[src/rtl/acorn128_pkg.sv]
// acorn128_pkg: shared widths, taps and helpers
// for the ACORN-128 bit-serial stages.
package acorn128_pkg;

  localparam int STATE_W   = 293;
  localparam int DATA_W    = 128;
  localparam int PAD_STEPS = 256;
  localparam int CNT_W     = 9;

  localparam logic [CNT_W-1:0] LAST_DEC =
    CNT_W'(DATA_W - 1);
  localparam logic [CNT_W-1:0] PAD_FIRST =
    CNT_W'(DATA_W);
  localparam logic [CNT_W-1:0] CA_END =
    CNT_W'(DATA_W + PAD_STEPS / 2);
  localparam logic [CNT_W-1:0] LAST_PAD =
    CNT_W'(DATA_W + PAD_STEPS - 1);

  localparam int T0   = 0;
  localparam int T12  = 12;
  localparam int T23  = 23;
  localparam int T61  = 61;
  localparam int T66  = 66;
  localparam int T107 = 107;
  localparam int T111 = 111;
  localparam int T154 = 154;
  localparam int T160 = 160;
  localparam int T193 = 193;
  localparam int T196 = 196;
  localparam int T230 = 230;
  localparam int T235 = 235;
  localparam int T244 = 244;
  localparam int T289 = 289;

  typedef enum logic [1:0] {
    IDLE,
    DECRYPT,
    PAD,
    DONE
  } fsm_e;

  function automatic logic maj(
    input logic x,
    input logic y,
    input logic z
  );
    return (x & y) ^ (x & z) ^ (y & z);
  endfunction

  function automatic logic ch(
    input logic x,
    input logic y,
    input logic z
  );
    return (x & y) ^ (~x & z);
  endfunction

endpackage

[src/rtl/acorn128_step.sv]
// acorn128_step: one combinational ACORN-128
// state update, shared by both directions.
module acorn128_step
  import acorn128_pkg::*;
(
  input  logic [STATE_W-1:0] s_in,
  input  logic               m_in,
  input  logic               ca_in,
  input  logic               cb_in,
  output logic [STATE_W-1:0] s_out,
  output logic               ks_out
);

  logic [STATE_W-1:0] u;
  logic               f;

  // chained LFSR merges, each reading the prior result
  always_comb begin
    u = s_in;
    u[T289] = u[T289] ^ u[T235] ^ u[T230];
    u[T230] = u[T230] ^ u[T196] ^ u[T193];
    u[T193] = u[T193] ^ u[T160] ^ u[T154];
    u[T154] = u[T154] ^ u[T111] ^ u[T107];
    u[T107] = u[T107] ^ u[T66] ^ u[T61];
    u[T61]  = u[T61] ^ u[T23] ^ u[T0];
  end

  // keystream depends only on state, never on m
  always_comb begin
    ks_out = u[T12] ^ u[T154]
           ^ maj(u[T235], u[T61], u[T193])
           ^ ch(u[T230], u[T111], u[T66]);
  end

  // feedback bit and one-position shift
  always_comb begin
    f = u[T0] ^ ~u[T107]
      ^ maj(u[T244], u[T23], u[T160])
      ^ (ca_in & u[T196])
      ^ (cb_in & ks_out)
      ^ m_in;
    s_out = {f, u[STATE_W-1:1]};
  end

endmodule

[src/rtl/acorn128_decryption.sv]
// acorn128_decryption: bit-serial decrypt of one
// 128-bit block followed by the 256-step padding.
module acorn128_decryption
  import acorn128_pkg::*;
(
  input  logic               clk,
  input  logic               rst,
  input  logic               start_dpi,
  input  logic [STATE_W-1:0] state_in,
  input  logic [DATA_W-1:0]  ciphertext_in,
  output logic [DATA_W-1:0]  plaintext_out,
  output logic [STATE_W-1:0] state_out,
  output logic               busy_out,
  output logic               done_out
);

  fsm_e               fsm_q, fsm_d;
  logic [STATE_W-1:0] state_q, state_d;
  logic [DATA_W-1:0]  ct_q, ct_d;
  logic [DATA_W-1:0]  pt_q, pt_d;
  logic [CNT_W-1:0]   cnt_q, cnt_d;
  logic               done_q, done_d;

  logic [STATE_W-1:0] s_nxt;
  logic               ks;
  logic               p;
  logic               m;
  logic               ca;

  acorn128_step u_step (
    .s_in   (state_q),
    .m_in   (m),
    .ca_in  (ca),
    .cb_in  (1'b0),
    .s_out  (s_nxt),
    .ks_out (ks)
  );

  // message bit and control bits for the current step
  always_comb begin
    p  = ct_q[cnt_q[6:0]] ^ ks;
    m  = 1'b0;
    ca = 1'b0;
    unique case (fsm_q)
      DECRYPT: begin
        m  = p;
        ca = 1'b1;
      end
      PAD: begin
        m  = (cnt_q == PAD_FIRST);
        ca = (cnt_q < CA_END);
      end
      default: ;
    endcase
  end

  // next-state, counter and data register updates
  always_comb begin
    fsm_d   = fsm_q;
    state_d = state_q;
    ct_d    = ct_q;
    pt_d    = pt_q;
    cnt_d   = cnt_q;
    done_d  = 1'b0;
    unique case (fsm_q)
      IDLE, DONE: begin
        done_d = (fsm_q == DONE);
        if (start_dpi) begin
          state_d = state_in;
          ct_d    = ciphertext_in;
          pt_d    = '0;
          cnt_d   = '0;
          done_d  = 1'b0;
          fsm_d   = DECRYPT;
        end
      end
      DECRYPT: begin
        state_d = s_nxt;
        pt_d[cnt_q[6:0]] = p;
        cnt_d = cnt_q + CNT_W'(1);
        if (cnt_q == LAST_DEC) fsm_d = PAD;
      end
      PAD: begin
        state_d = s_nxt;
        cnt_d = cnt_q + CNT_W'(1);
        if (cnt_q == LAST_PAD) fsm_d = DONE;
      end
      default: fsm_d = IDLE;
    endcase
  end

  // register bank with synchronous reset
  always_ff @(posedge clk) begin
    if (rst) begin
      fsm_q   <= IDLE;
      state_q <= '0;
      ct_q    <= '0;
      pt_q    <= '0;
      cnt_q   <= '0;
      done_q  <= 1'b0;
    end else begin
      fsm_q   <= fsm_d;
      state_q <= state_d;
      ct_q    <= ct_d;
      pt_q    <= pt_d;
      cnt_q   <= cnt_d;
      done_q  <= done_d;
    end
  end

  assign plaintext_out = pt_q;
  assign state_out     = state_q;
  assign busy_out      = (fsm_q == DECRYPT) ||
                         (fsm_q == PAD);
  assign done_out      = done_q;

endmodule

[config.mk]
export PLATFORM = asap7
export DESIGN_NAME = acorn128_decryption
export DESIGN_NICKNAME = d
export VERILOG_FILES = /design/src/rtl/acorn128_pkg.sv /design/src/rtl/acorn128_step.sv /design/src/rtl/acorn128_decryption.sv
export SDC_FILE = /design/constraint.sdc
export NUM_CORES = 1
export LEC_CHECK = 0
export BUFFER_PORTS_ARGS = -buffer_cell BUFx2_ASAP7_75t_R
export CAP_MARGIN = 30
export CORE_ASPECT_RATIO = 1.5
export CORE_UTILIZATION = 48
export CORNER = TC
export CTS_CLUSTER_SIZE = 8
export DETAILED_ROUTE_END_ITERATION = 8
export PLACE_DENSITY_LB_ADDON = 0.2
export SYNTH_ARGS = -nofsm -noshare
export SYNTH_HDL_FRONTEND = slang
export SYNTH_SLANG_ARGS = --single-unit
export TNS_END_PERCENT = 50
[constraint.sdc]
# times in ps, capacitances in fF
create_clock -name clk -period 526 [get_ports clk]
set_clock_uncertainty 15 [all_clocks]
set_input_delay 26.3 -clock clk [delete_from_list [all_inputs] [get_ports clk]]
set_output_delay 26.3 -clock clk [all_outputs]
set_load 5 [all_outputs]
# --- Word-level counts from Yosys, hierarchy flattened ---
# Cells that the tools add are included.
word_totals:
  reg_bits: 561
  inputBits: 424
  elab_cells: 83
classes:
  addsub: 1
  magnitude_cmp: 3
  eq_ne: 9
  muxes: 17
  n_bitwise: 37
  reduce_logical: 10
op_table:
  columns: ["cell", "count"]
  rows:
  - ["case mux 293 bit (2 select lines)", 1]
  - ["two-way mux 293 bit", 1]
  - ["case mux 128 bit (2 select lines)", 1]
  - ["bitwise mux 128 bit", 1]
  - ["two-way mux 128 bit", 1]
  - ["XOR 1 bit", 25]
  - ["case mux 9 bit (2 select lines)", 1]
  - ["adder 9 x 1 -> 9 bit, second input constant", 1]
  - ["bitwise AND 1 bit", 9]
  - ["== test 9 x 7 -> 1 bit, second input constant", 1]
  - ["== test 9 x 8 -> 1 bit, second input constant", 1]
  - ["== test 9 bit, second input constant", 1]
  - ["less-than comparator 9 bit, second input constant", 1]
  - ["two-way mux 9 bit", 1]
  - ["less-than comparator 7 x 8 -> 1 bit, second input constant", 1]
  - ["binary-select mux 1 bit (select 7 bit)", 1]
  - ["demux 1 bit (select 7 bit)", 1]
  - [">= comparator 7 x 1 -> 1 bit, second input constant", 1]
  - ["two-way mux 2 bit", 3]
  - ["inequality test 2 bit, second input constant", 3]
  - ["case mux 2 bit (3 select lines)", 1]
  - ["== test 2 bit, second input constant", 2]
  - ["case mux 1 bit (2 select lines)", 2]
  - ["AND reduction 2 bit", 2]
  - ["other kinds (10)", 14]

# --- Logic depth before layout (Yosys ltp) ---
# Gate-level depths: netlist of run 1.
depth:
  word_depth: 11
  depth_mapped: 13

# --- Modules after synthesis ---
# A second synthesis of run 1 with hierarchy kept.
hier_totals:
  cells_unflattened: 4019
  area_unflattened_um2: 460.990
by_module_without_submodules:
  columns: ["module", "n_inst", "cells_per_inst", "area_per_inst_um2", "seq_area_each_um2"]
  rows:
  - ["acorn128_decryption", 1, 3701, 435.607, 163.588]
  - ["acorn128_step", 1, 318, 25.384, 0.000]

# --- Least setup slack after synthesis of run 1 ---
# OpenSTA, ideal clock, no wires.
synth_path:
  path_type: "flip-flop to flip-flop"
  from: "register cnt_q[2]"
  to: "register pt_q[70], in the netlist plaintext_out[70]"
  arrival_ps: 397.1
  path_slack_ps: 93.8
  path_stages_with_launch: 12
  path_cell_list: "DFFHQNx1 INVx1 BUFx2 OA31x2 OA222x2 AO21x1 AO31x2 AND5x1 AO21x2 AND4x1 BUFx2 AO21x1"
synth_between:
  elab_chain_len: 6
  word_cells_on_any_way: 10
  classes_between: "order compare: 2; mux: 6; bitwise: 1; reduce/logical: 1"
synth_rtl:
  columns: ["item", "line", "text"]
  rows:
  - ["start, declared", "acorn128_decryption.sv:21", "logic [CNT_W-1:0] cnt_q, cnt_d;"]
  - ["start signal, assigned", "acorn128_decryption.sv:106", "cnt_q <= cnt_d;"]
  - ["less-than comparator 7 x 8 -> 1 bit (implied by the code) / >= comparator 7 x 1 -> 1 bit (equally long branches)", "acorn128_decryption.sv:79", "pt_d[cnt_q[6:0]] = p;"]
  - ["logical AND 1 bit (implied by the code)", "acorn128_decryption.sv:79", null]
  - ["two-way mux 1 bit (implied by the code)", "acorn128_decryption.sv:79", null]
  - ["demux 1 bit (select 7 bit)", "acorn128_decryption.sv:79", null]
  - ["bitwise mux 128 bit (*)", "acorn128_decryption.sv:79", null]
  - ["case mux 128 bit (2 select lines) (*)", "acorn128_decryption.sv:65", "unique case (fsm_q)"]
  - ["end signal, assigned", "acorn128_decryption.sv:105", "pt_q <= pt_d;"]
  - ["end, declared", "acorn128_decryption.sv:20", "logic [DATA_W-1:0] pt_q, pt_d;"]
# Every way passes the cells marked *; elsewhere a longest branch is shown, timed or not. The select of a mux whose other input is x is not followed.
# A chain may end at the register's enable or synchronous reset.

# --- Final worst setup path of run 1 ---
layout_path:
  from: "register fsm_q[0]"
  to: "register state_q[264], in the netlist state_out[264]"
layout_between:
  elab_chain_len: 3
  word_cells_on_any_way: 8
  classes_between: "eq/ne: 4; mux: 1; reduce/logical: 3"
layout_rtl:
  columns: ["item", "line", "text"]
  rows:
  - ["start, declared", "acorn128_decryption.sv:17", "fsm_e fsm_q, fsm_d;"]
  - ["start signal, assigned", "acorn128_decryption.sv:102", "fsm_q <= fsm_d;"]
  - ["== test 2 bit (tied with other cells)", "acorn128_decryption.sv:65", null]
  - ["OR reduction 2 bit, on equally long branches", null, null]
  - ["case mux 293 bit (2 select lines) / inequality test 2 bit (equally long branches)", null, null]
  - ["end signal, assigned", "acorn128_decryption.sv:103", "state_q <= state_d;"]
  - ["end, declared", "acorn128_decryption.sv:18", "logic [STATE_W-1:0] state_q, state_d;"]
# Several ways; a longest one is shown, not always the timed one.

==> metrics.txt, run 1 <==
CTS tree=done; CP required=595 ps; final-report max-slew violation count=39; ys async rst share=0%; Worst Path Buf+Inv=5; WP data arrival=636 ps; failing checks=max-slew violations, negative setup slack; clk sinks=approximately 560; setup violators final=55; r2r worst-path depth=9; Crit. End Element=flop; total CTS buffers=80; Reg2Reg Setup Slack=-41 ps; clk root buf=BUFx8; pwr dens=7410 nW/um^2; routed via count=between 40,000 and 50,000; full die area=972.5 sq um; largest net degree at the start of global routing=340; Reg2Reg Launch Point=fsm_q[0]; Comb power frac=28.7%; HP Start=rst; drt pass-1 iters=5; crit-path max FO=135; Worst VDD drop=~0.0032 V; Final Critical Period=567.5 ps; xor and xnor area share after synthesis=0.7080%; commonest non-fill, non-tap cell in the layout=BUFx2; Post-DP HPWL=8.990 mm; Crit path depth=9; Die Height=37.70 microns; Most Crowded Layer GR=M2; status=complete, but fails checks; DRC errors left=0; Final Cell Area=608.6 sq um; Flop pwr share=35.2%; vias in the first global route=33,340; routed length per instance=2.784 microns; Final Hold Fails=0; cell family with most CP delay=buffers and inverters; Crit path largest cell delay=106 ps; Area Overhead vs Synth=49.24%; via density per instance=7.596; Worst Hold Class=input pin to flop; sw power=0.001394 W; initial cell density of the core=48.52%; Final Net Count=approximately 5,800; core area=840.4 sq um; CP max stage cell=OA211x2; P_int=0.003114 W; routing usage on M4=under 10%; Rel. slew slack=-4.959%; main combinational cell family by area after synthesis=compound AO/OA/AOI/OAI gates; Max Cap Viol=0; crit path from=fsm_q[0]; Site Rows=131; Top Ports=between 800 and 900; first-pass GRT wire length=19.59 mm; WL final=15.68 mm; share of cells above drive strength 1=61.30%; Compound-Gate Fraction of Synth Area=36.47%; IO Port Bufs=about 850; Simple-Gate Fraction of Synth Area=between 10% and 20%; area share of fa/ha/maj cells after synthesis=0.06436%; Clock power frac=between 30 and 40%; cell chain of the critical path=INVx2 -> AND2x6 -> NOR2x1 -> BUFx24 -> BUFx24 -> OA211x2 -> BUFx2 -> AOI211x1 -> BUFx2; Power, Total=roughly 0.0045 W; yosys warns=1; Ant. Diodes=0; Post-DRT Antenna Nets=0; Critical Path Start Type=flop; GR Util M2=33.84%; critical path type=flop to flop; Net Count, Synth=3,473; register bit total from synthesis=around 560; Total Routing Usage GR=about 16%; Setup WS post-layout=-41.49 ps; Hold Path End=state_out[200]; Fillers=3,157; static leakage=between 500 and 600 nW; Overflow after GRT=0; Net Sw Frac=30.92%; post-synthesis sequential area ratio=between 40 and 50%; Worst Tran Pin Value=335.9 ps; Synth cell types=40; DRT iter0 DRCs=1,173; CTS Buffer Depth=3; M3 GRT Util=31.58%; H-Tree Depth=3; cell area after synthesis=407.8 sq um; Mapped Cells=3,049; most frequent cells in the layout=2,450 x BUFx2, 560 x DFFHQNx1, 544 x OA211x2, 473 x INVx1, 416 x NAND2x1; Cell Area, Placed=about 460 sq um; latest clock arrival within the worst-skew pair=103 ps; Hold Path Depth=4; syn avg cell area=about 0.13 sq um; global placer's final weighted congestion=0.6470; Critical R2R Capture=state_out[264]; die width=approximately 26 microns; Period Utilization, post-route=107.9%; highest clock rate=1.762 GHz; commonest register cell after synthesis=DFFHQNx1; clock-pin slew on the worst setup and hold paths=10 ps
-- power by group through the flow --
stage	sequential, W	combinational [W]	clock (W)
CTS	0.00158	0.00112	0.00161
floorplan	0.00158	0.000739	0
global placement	0.00160	0.000965	0
global route	0.00159	0.00133	0.00167
detailed placement	0.00160	0.000964	0
finish	0.00159	0.00130	0.00163
-- worst reg2reg max path: cells and delay by family (launching register included) --
| kind | cells | stage delay [ps] |
|---|---|---|
| AND/OR/NAND/NOR | 2 | 64 |
| flip-flops | 1 | 68 |
| buffers and inverters | 5 | 199 |
| AO/OA/AOI/OAI | 2 | 205 |
-- stage by stage --
stage | setup WS [ps] | instances | util [%] | hold WS [ps] | setup TNS (ps)
after floorplan | 93.79 | 3049 | - | 30.70 | 0
after global placement | 31.96 | 3934 | 55.10 | 45.54 | 0
after detailed placement | 24.57 | 3934 | 55.10 | 45.87 | 0
after CTS | 3.236 | 4840 | 65.39 | -54.40 | 0
after global routing | -26.32 | 5634 | 72.41 | -0.1391 | -575.7
final | -41.49 | 5634 | 72.41 | 2.669 | -1153
-- metal layers --
metal	vias up	part of all wire, %	routed length [microns]
M3	4713	49	7640
M4	790	16	2585
M1	15200	-	-
M5	18	5.6	878
M2	22070	29	4554
M7	-	0.10	16
M6	4	0.051	8
-- area by class of cell --
class	instances	area [sq um]	area share [%]
clock inverter	6	1.648	0.2707
timing repair buffer	2500	186.2	30.59
sequential	561	163.6	26.88
multi-input combinational	1737	202.6	33.29
inverter	478	21.30	3.500
clock buffer	90	25.57	4.202
tap	262	7.640	1.255
-- Yosys cell counts, types with 6 or more instances --
cell type | instances | area, sq um
NAND2x1 | 416 | 36.39
OA21x2 | 16 | 1.633
XNOR2x2 | 17 | 2.726
AO221x1 | 11 | 1.604
AO21x1 | 177 | 15.48
AOI21x1 | 18 | 2.100
AO22x1 | 6 | 0.7873
AO21x2 | 9 | 0.9185
OR4x1 | 8 | 0.8165
AO31x2 | 12 | 2.799
OR2x2 | 17 | 1.487
DFFHQNx1 | 561 | 163.6
AOI211x1 | 293 | 51.26
NOR2x1 | 12 | 1.050
AO222x2 | 9 | 1.575
OAI21x1 | 28 | 3.266
BUFx2 | 258 | 18.81
INVx1 | 476 | 20.82
BUFx6f | 10 | 1.458
AND2x2 | 47 | 4.112
OR3x1 | 18 | 1.575
AND3x1 | 38 | 3.324
OA31x2 | 8 | 1.750
OA211x2 | 544 | 63.45
AND4x1 | 6 | 0.6124
-- worst max-delay path by stage --
stage / to
2_1_floorplan: plaintext_out[70]
3_3_place_gp: state_out[47]
3_5_place_dp: plaintext_out[118]
4_1_cts: busy_out
5_1_grt: state_out[264]
6_report: state_out[264]
-- logic make-up (layout without fill, tap and decap cells) --
family	after synthesis	count (layout)
AND/OR/NAND/NOR	572	572
flip-flops	561	561
AO/OA/AOI/OAI	1145	1145
adder cells (fa/ha/maj)	2	2
buffers and inverters	751	3074
XOR/XNOR	18	18
-- state kept, by name (all words and copies together) (netlist names) --
| register | cells |
|---|---|
| cnt_q | 9 |
| ct_q | 128 |
| done_out | 1 |
| fsm_q | 2 |
| plaintext_out | 128 |
| state_out | 293 |
-- repair_timing --
item	in CTS	in global routing
pin swaps	0	1
cloned	0	1
hold endpoints to repair	421	319
hold buffers	810	788
resized for setup	5	4
setup endpoints to repair	1	147
setup buffers	0	3
Power figures use the tool's default switching activity.
==> run 2: changes to the inputs <==
- SETUP_SLACK_MARGIN: unset -> 5.0
==> run 2 against run 1 <==
The flow still finishes with violations (max-slew violations, negative setup slack). Final area hardly changed. First-iteration DRC count stayed put. Sequential cell count stayed put. Wire length hardly changed. Critical path type unchanged. Critical endpoint unchanged. Largest power group unchanged.
==> metrics.txt, run 2 (same netlist as run 1, synthesis figures left out) <==
via density per instance=approximately 7.6; Critical Path Start Type=flop; Setup WS post-layout=-43.51 ps; clk root buf=BUFx8; pwr dens=7409 nW/um^2; Worst VDD drop=about 0.0032 V; Clock power frac=approximately 36%; routed length per instance=2.783 microns; CTS Buffer Depth=3; Period Utilization, post-route=108.3%; vias in the first global route=33,340; static leakage=541.7 nW; routed via count=42,800; final non-filler cell total=5,634; HP Start=rst; Critical R2R Capture=state_out[264]; Die Height=around 38 microns; commonest non-fill, non-tap cell in the layout=BUFx2; Final Net Count=5,782; Overflow after GRT=0; final-report max-slew violation count=39; Reg2Reg Setup Slack=-44 ps; Flop pwr share=around a third; core area=around 840 sq um; Crit. End Element=flop; Rel. slew slack=-5.075%; Fillers=around 3,200; minimum hold slack=2.594 ps; DRC errors left=0; Max Cap Viol=0; Power, Total=0.004509 W; Final Hold Fails=0; largest net degree at the start of global routing=340; latest clock arrival within the worst-skew pair=between 100 and 150 ps; Top Ports=847; Post-DP HPWL=8.990 mm; H-Tree Depth=3; failing checks=max-slew violations, negative setup slack; CTS tree=done; Reg2Reg Launch Point=fsm_q[0]; status=complete, but fails checks; P_int=roughly 0.0031 W; die width=~26 microns; sw power=0.001394 W; Hold Path Depth=4; cell chain of the critical path=INVx2 -> AND2x6 -> NOR2x1 -> BUFx24 -> BUFx24 -> OA211x2 -> BUFx2 -> AOI211x1 -> BUFx2; IO Port Bufs=846; Net Sw Frac=between 30 and 40%; max reg flops=between 200 and 300; Site Rows=between 100 and 150; CP max stage cell=OA211x2; total CTS buffers=80; Worst Tran Pin Value=336.2 ps; highest clock rate=1.756 GHz; Post-DRT Antenna Nets=0; full die area=972.5 sq um; Crit path largest cell delay=106 ps; WP data arrival=~640 ps; global placer's final weighted congestion=0.6470; most frequent cells in the layout=2,450 x BUFx2, 560 x DFFHQNx1, 544 x OA211x2, 473 x INVx1, 416 x NAND2x1; clock-pin slew on the worst setup and hold paths=10 ps; setup violators final=59; Area Overhead vs Synth=49.26%; DRT iter0 DRCs=1,173; critical path type=flop to flop; Comb power frac=28.7%; CP required=about 590 ps; drt pass-1 iters=5; WL final=approximately 16 mm; share of cells above drive strength 1=61.30%; Total Routing Usage GR=15.90%; Hold Path End=state_out[200]; first-pass GRT wire length=19.59 mm; Final Critical Period=569.5 ps; crit-path max FO=135; Ant. Diodes=0; clk sinks=561; r2r worst-path depth=9; Inst Count DP=3,934; initial cell density of the core=between 40% and 50%; Worst Hold Class=input pin to flop
==> run 2: layout make-up <==
| type | count | area (sq um) | share of cell area [%] |
|---|---|---|---|
| multi-input combinational | 1737 | 202.6 | 33.29 |
| clock inverter | 6 | 1.648 | 0.2707 |
| clock buffer | 90 | 25.57 | 4.202 |
| timing repair buffer | 2500 | 186.2 | 30.59 |
| sequential | 561 | 163.6 | 26.88 |
| inverter | 478 | 21.39 | 3.514 |
| tap | 262 | 7.640 | 1.255 |
==> run 2: metrics by stage <==
step                setup WS, ps  utilization [%]  setup TNS, ps  instance area [sq um]
floorplan                  93.79                -              0                  407.8
global placement           31.96            55.10              0                  463.0
detailed placement         24.57            55.10              0                  463.0
CTS                        7.695            65.40              0                  549.6
global route              -26.82            72.42         -599.7                  608.6
finish                    -43.51            72.42          -1266                  608.6
==> run 2: worst max path at each step <==
stage	startpoint	endpoint
global route	fsm_q[0]	state_out[264]
CTS	fsm_q[0]	busy_out
detailed placement	cnt_q[0]	plaintext_out[118]
finish	fsm_q[0]	state_out[264]
global placement	fsm_q[0]	state_out[47]
floorplan	cnt_q[2]	plaintext_out[70]
==> run 2: layer usage <==
metal,wire length [microns],global-route usage (%),vias to the layer above
M2,4552,33.84,22070
M6,8,0,4
M7,16,0,-
M5,877,5.105,18
M3,7638,31.58,4710
M1,-,-,15200
M4,2587,7.438,793
==> run 2: what timing repair did <==
action	4_1_cts	5_1_grt
hold buffers	810	788
endpoints found under the setup margin	1	214
resized for setup	7	4
setup buffers	0	3
gates cloned	0	1
endpoints found under the hold margin	421	319
pin swaps	0	1
==> run 2: critical path, delay by kind of cell, from the launching register on <==
family	cells	cell delay (ps)
buffers and inverters	5	166
AOI/OAI and AO/OA	2	120
DFF	1	68
and+or+nand+nor	2	63
==> run 2: power by group through the flow <==
stage	logic, W	clock network (W)	registers, W
after floorplan	0.000739	0	0.00158
after global placement	0.000965	0	0.00160
after detailed placement	0.000964	0	0.00160
after CTS	0.00112	0.00161	0.00158
after global routing	0.00133	0.00167	0.00159
final	0.00130	0.00163	0.00159
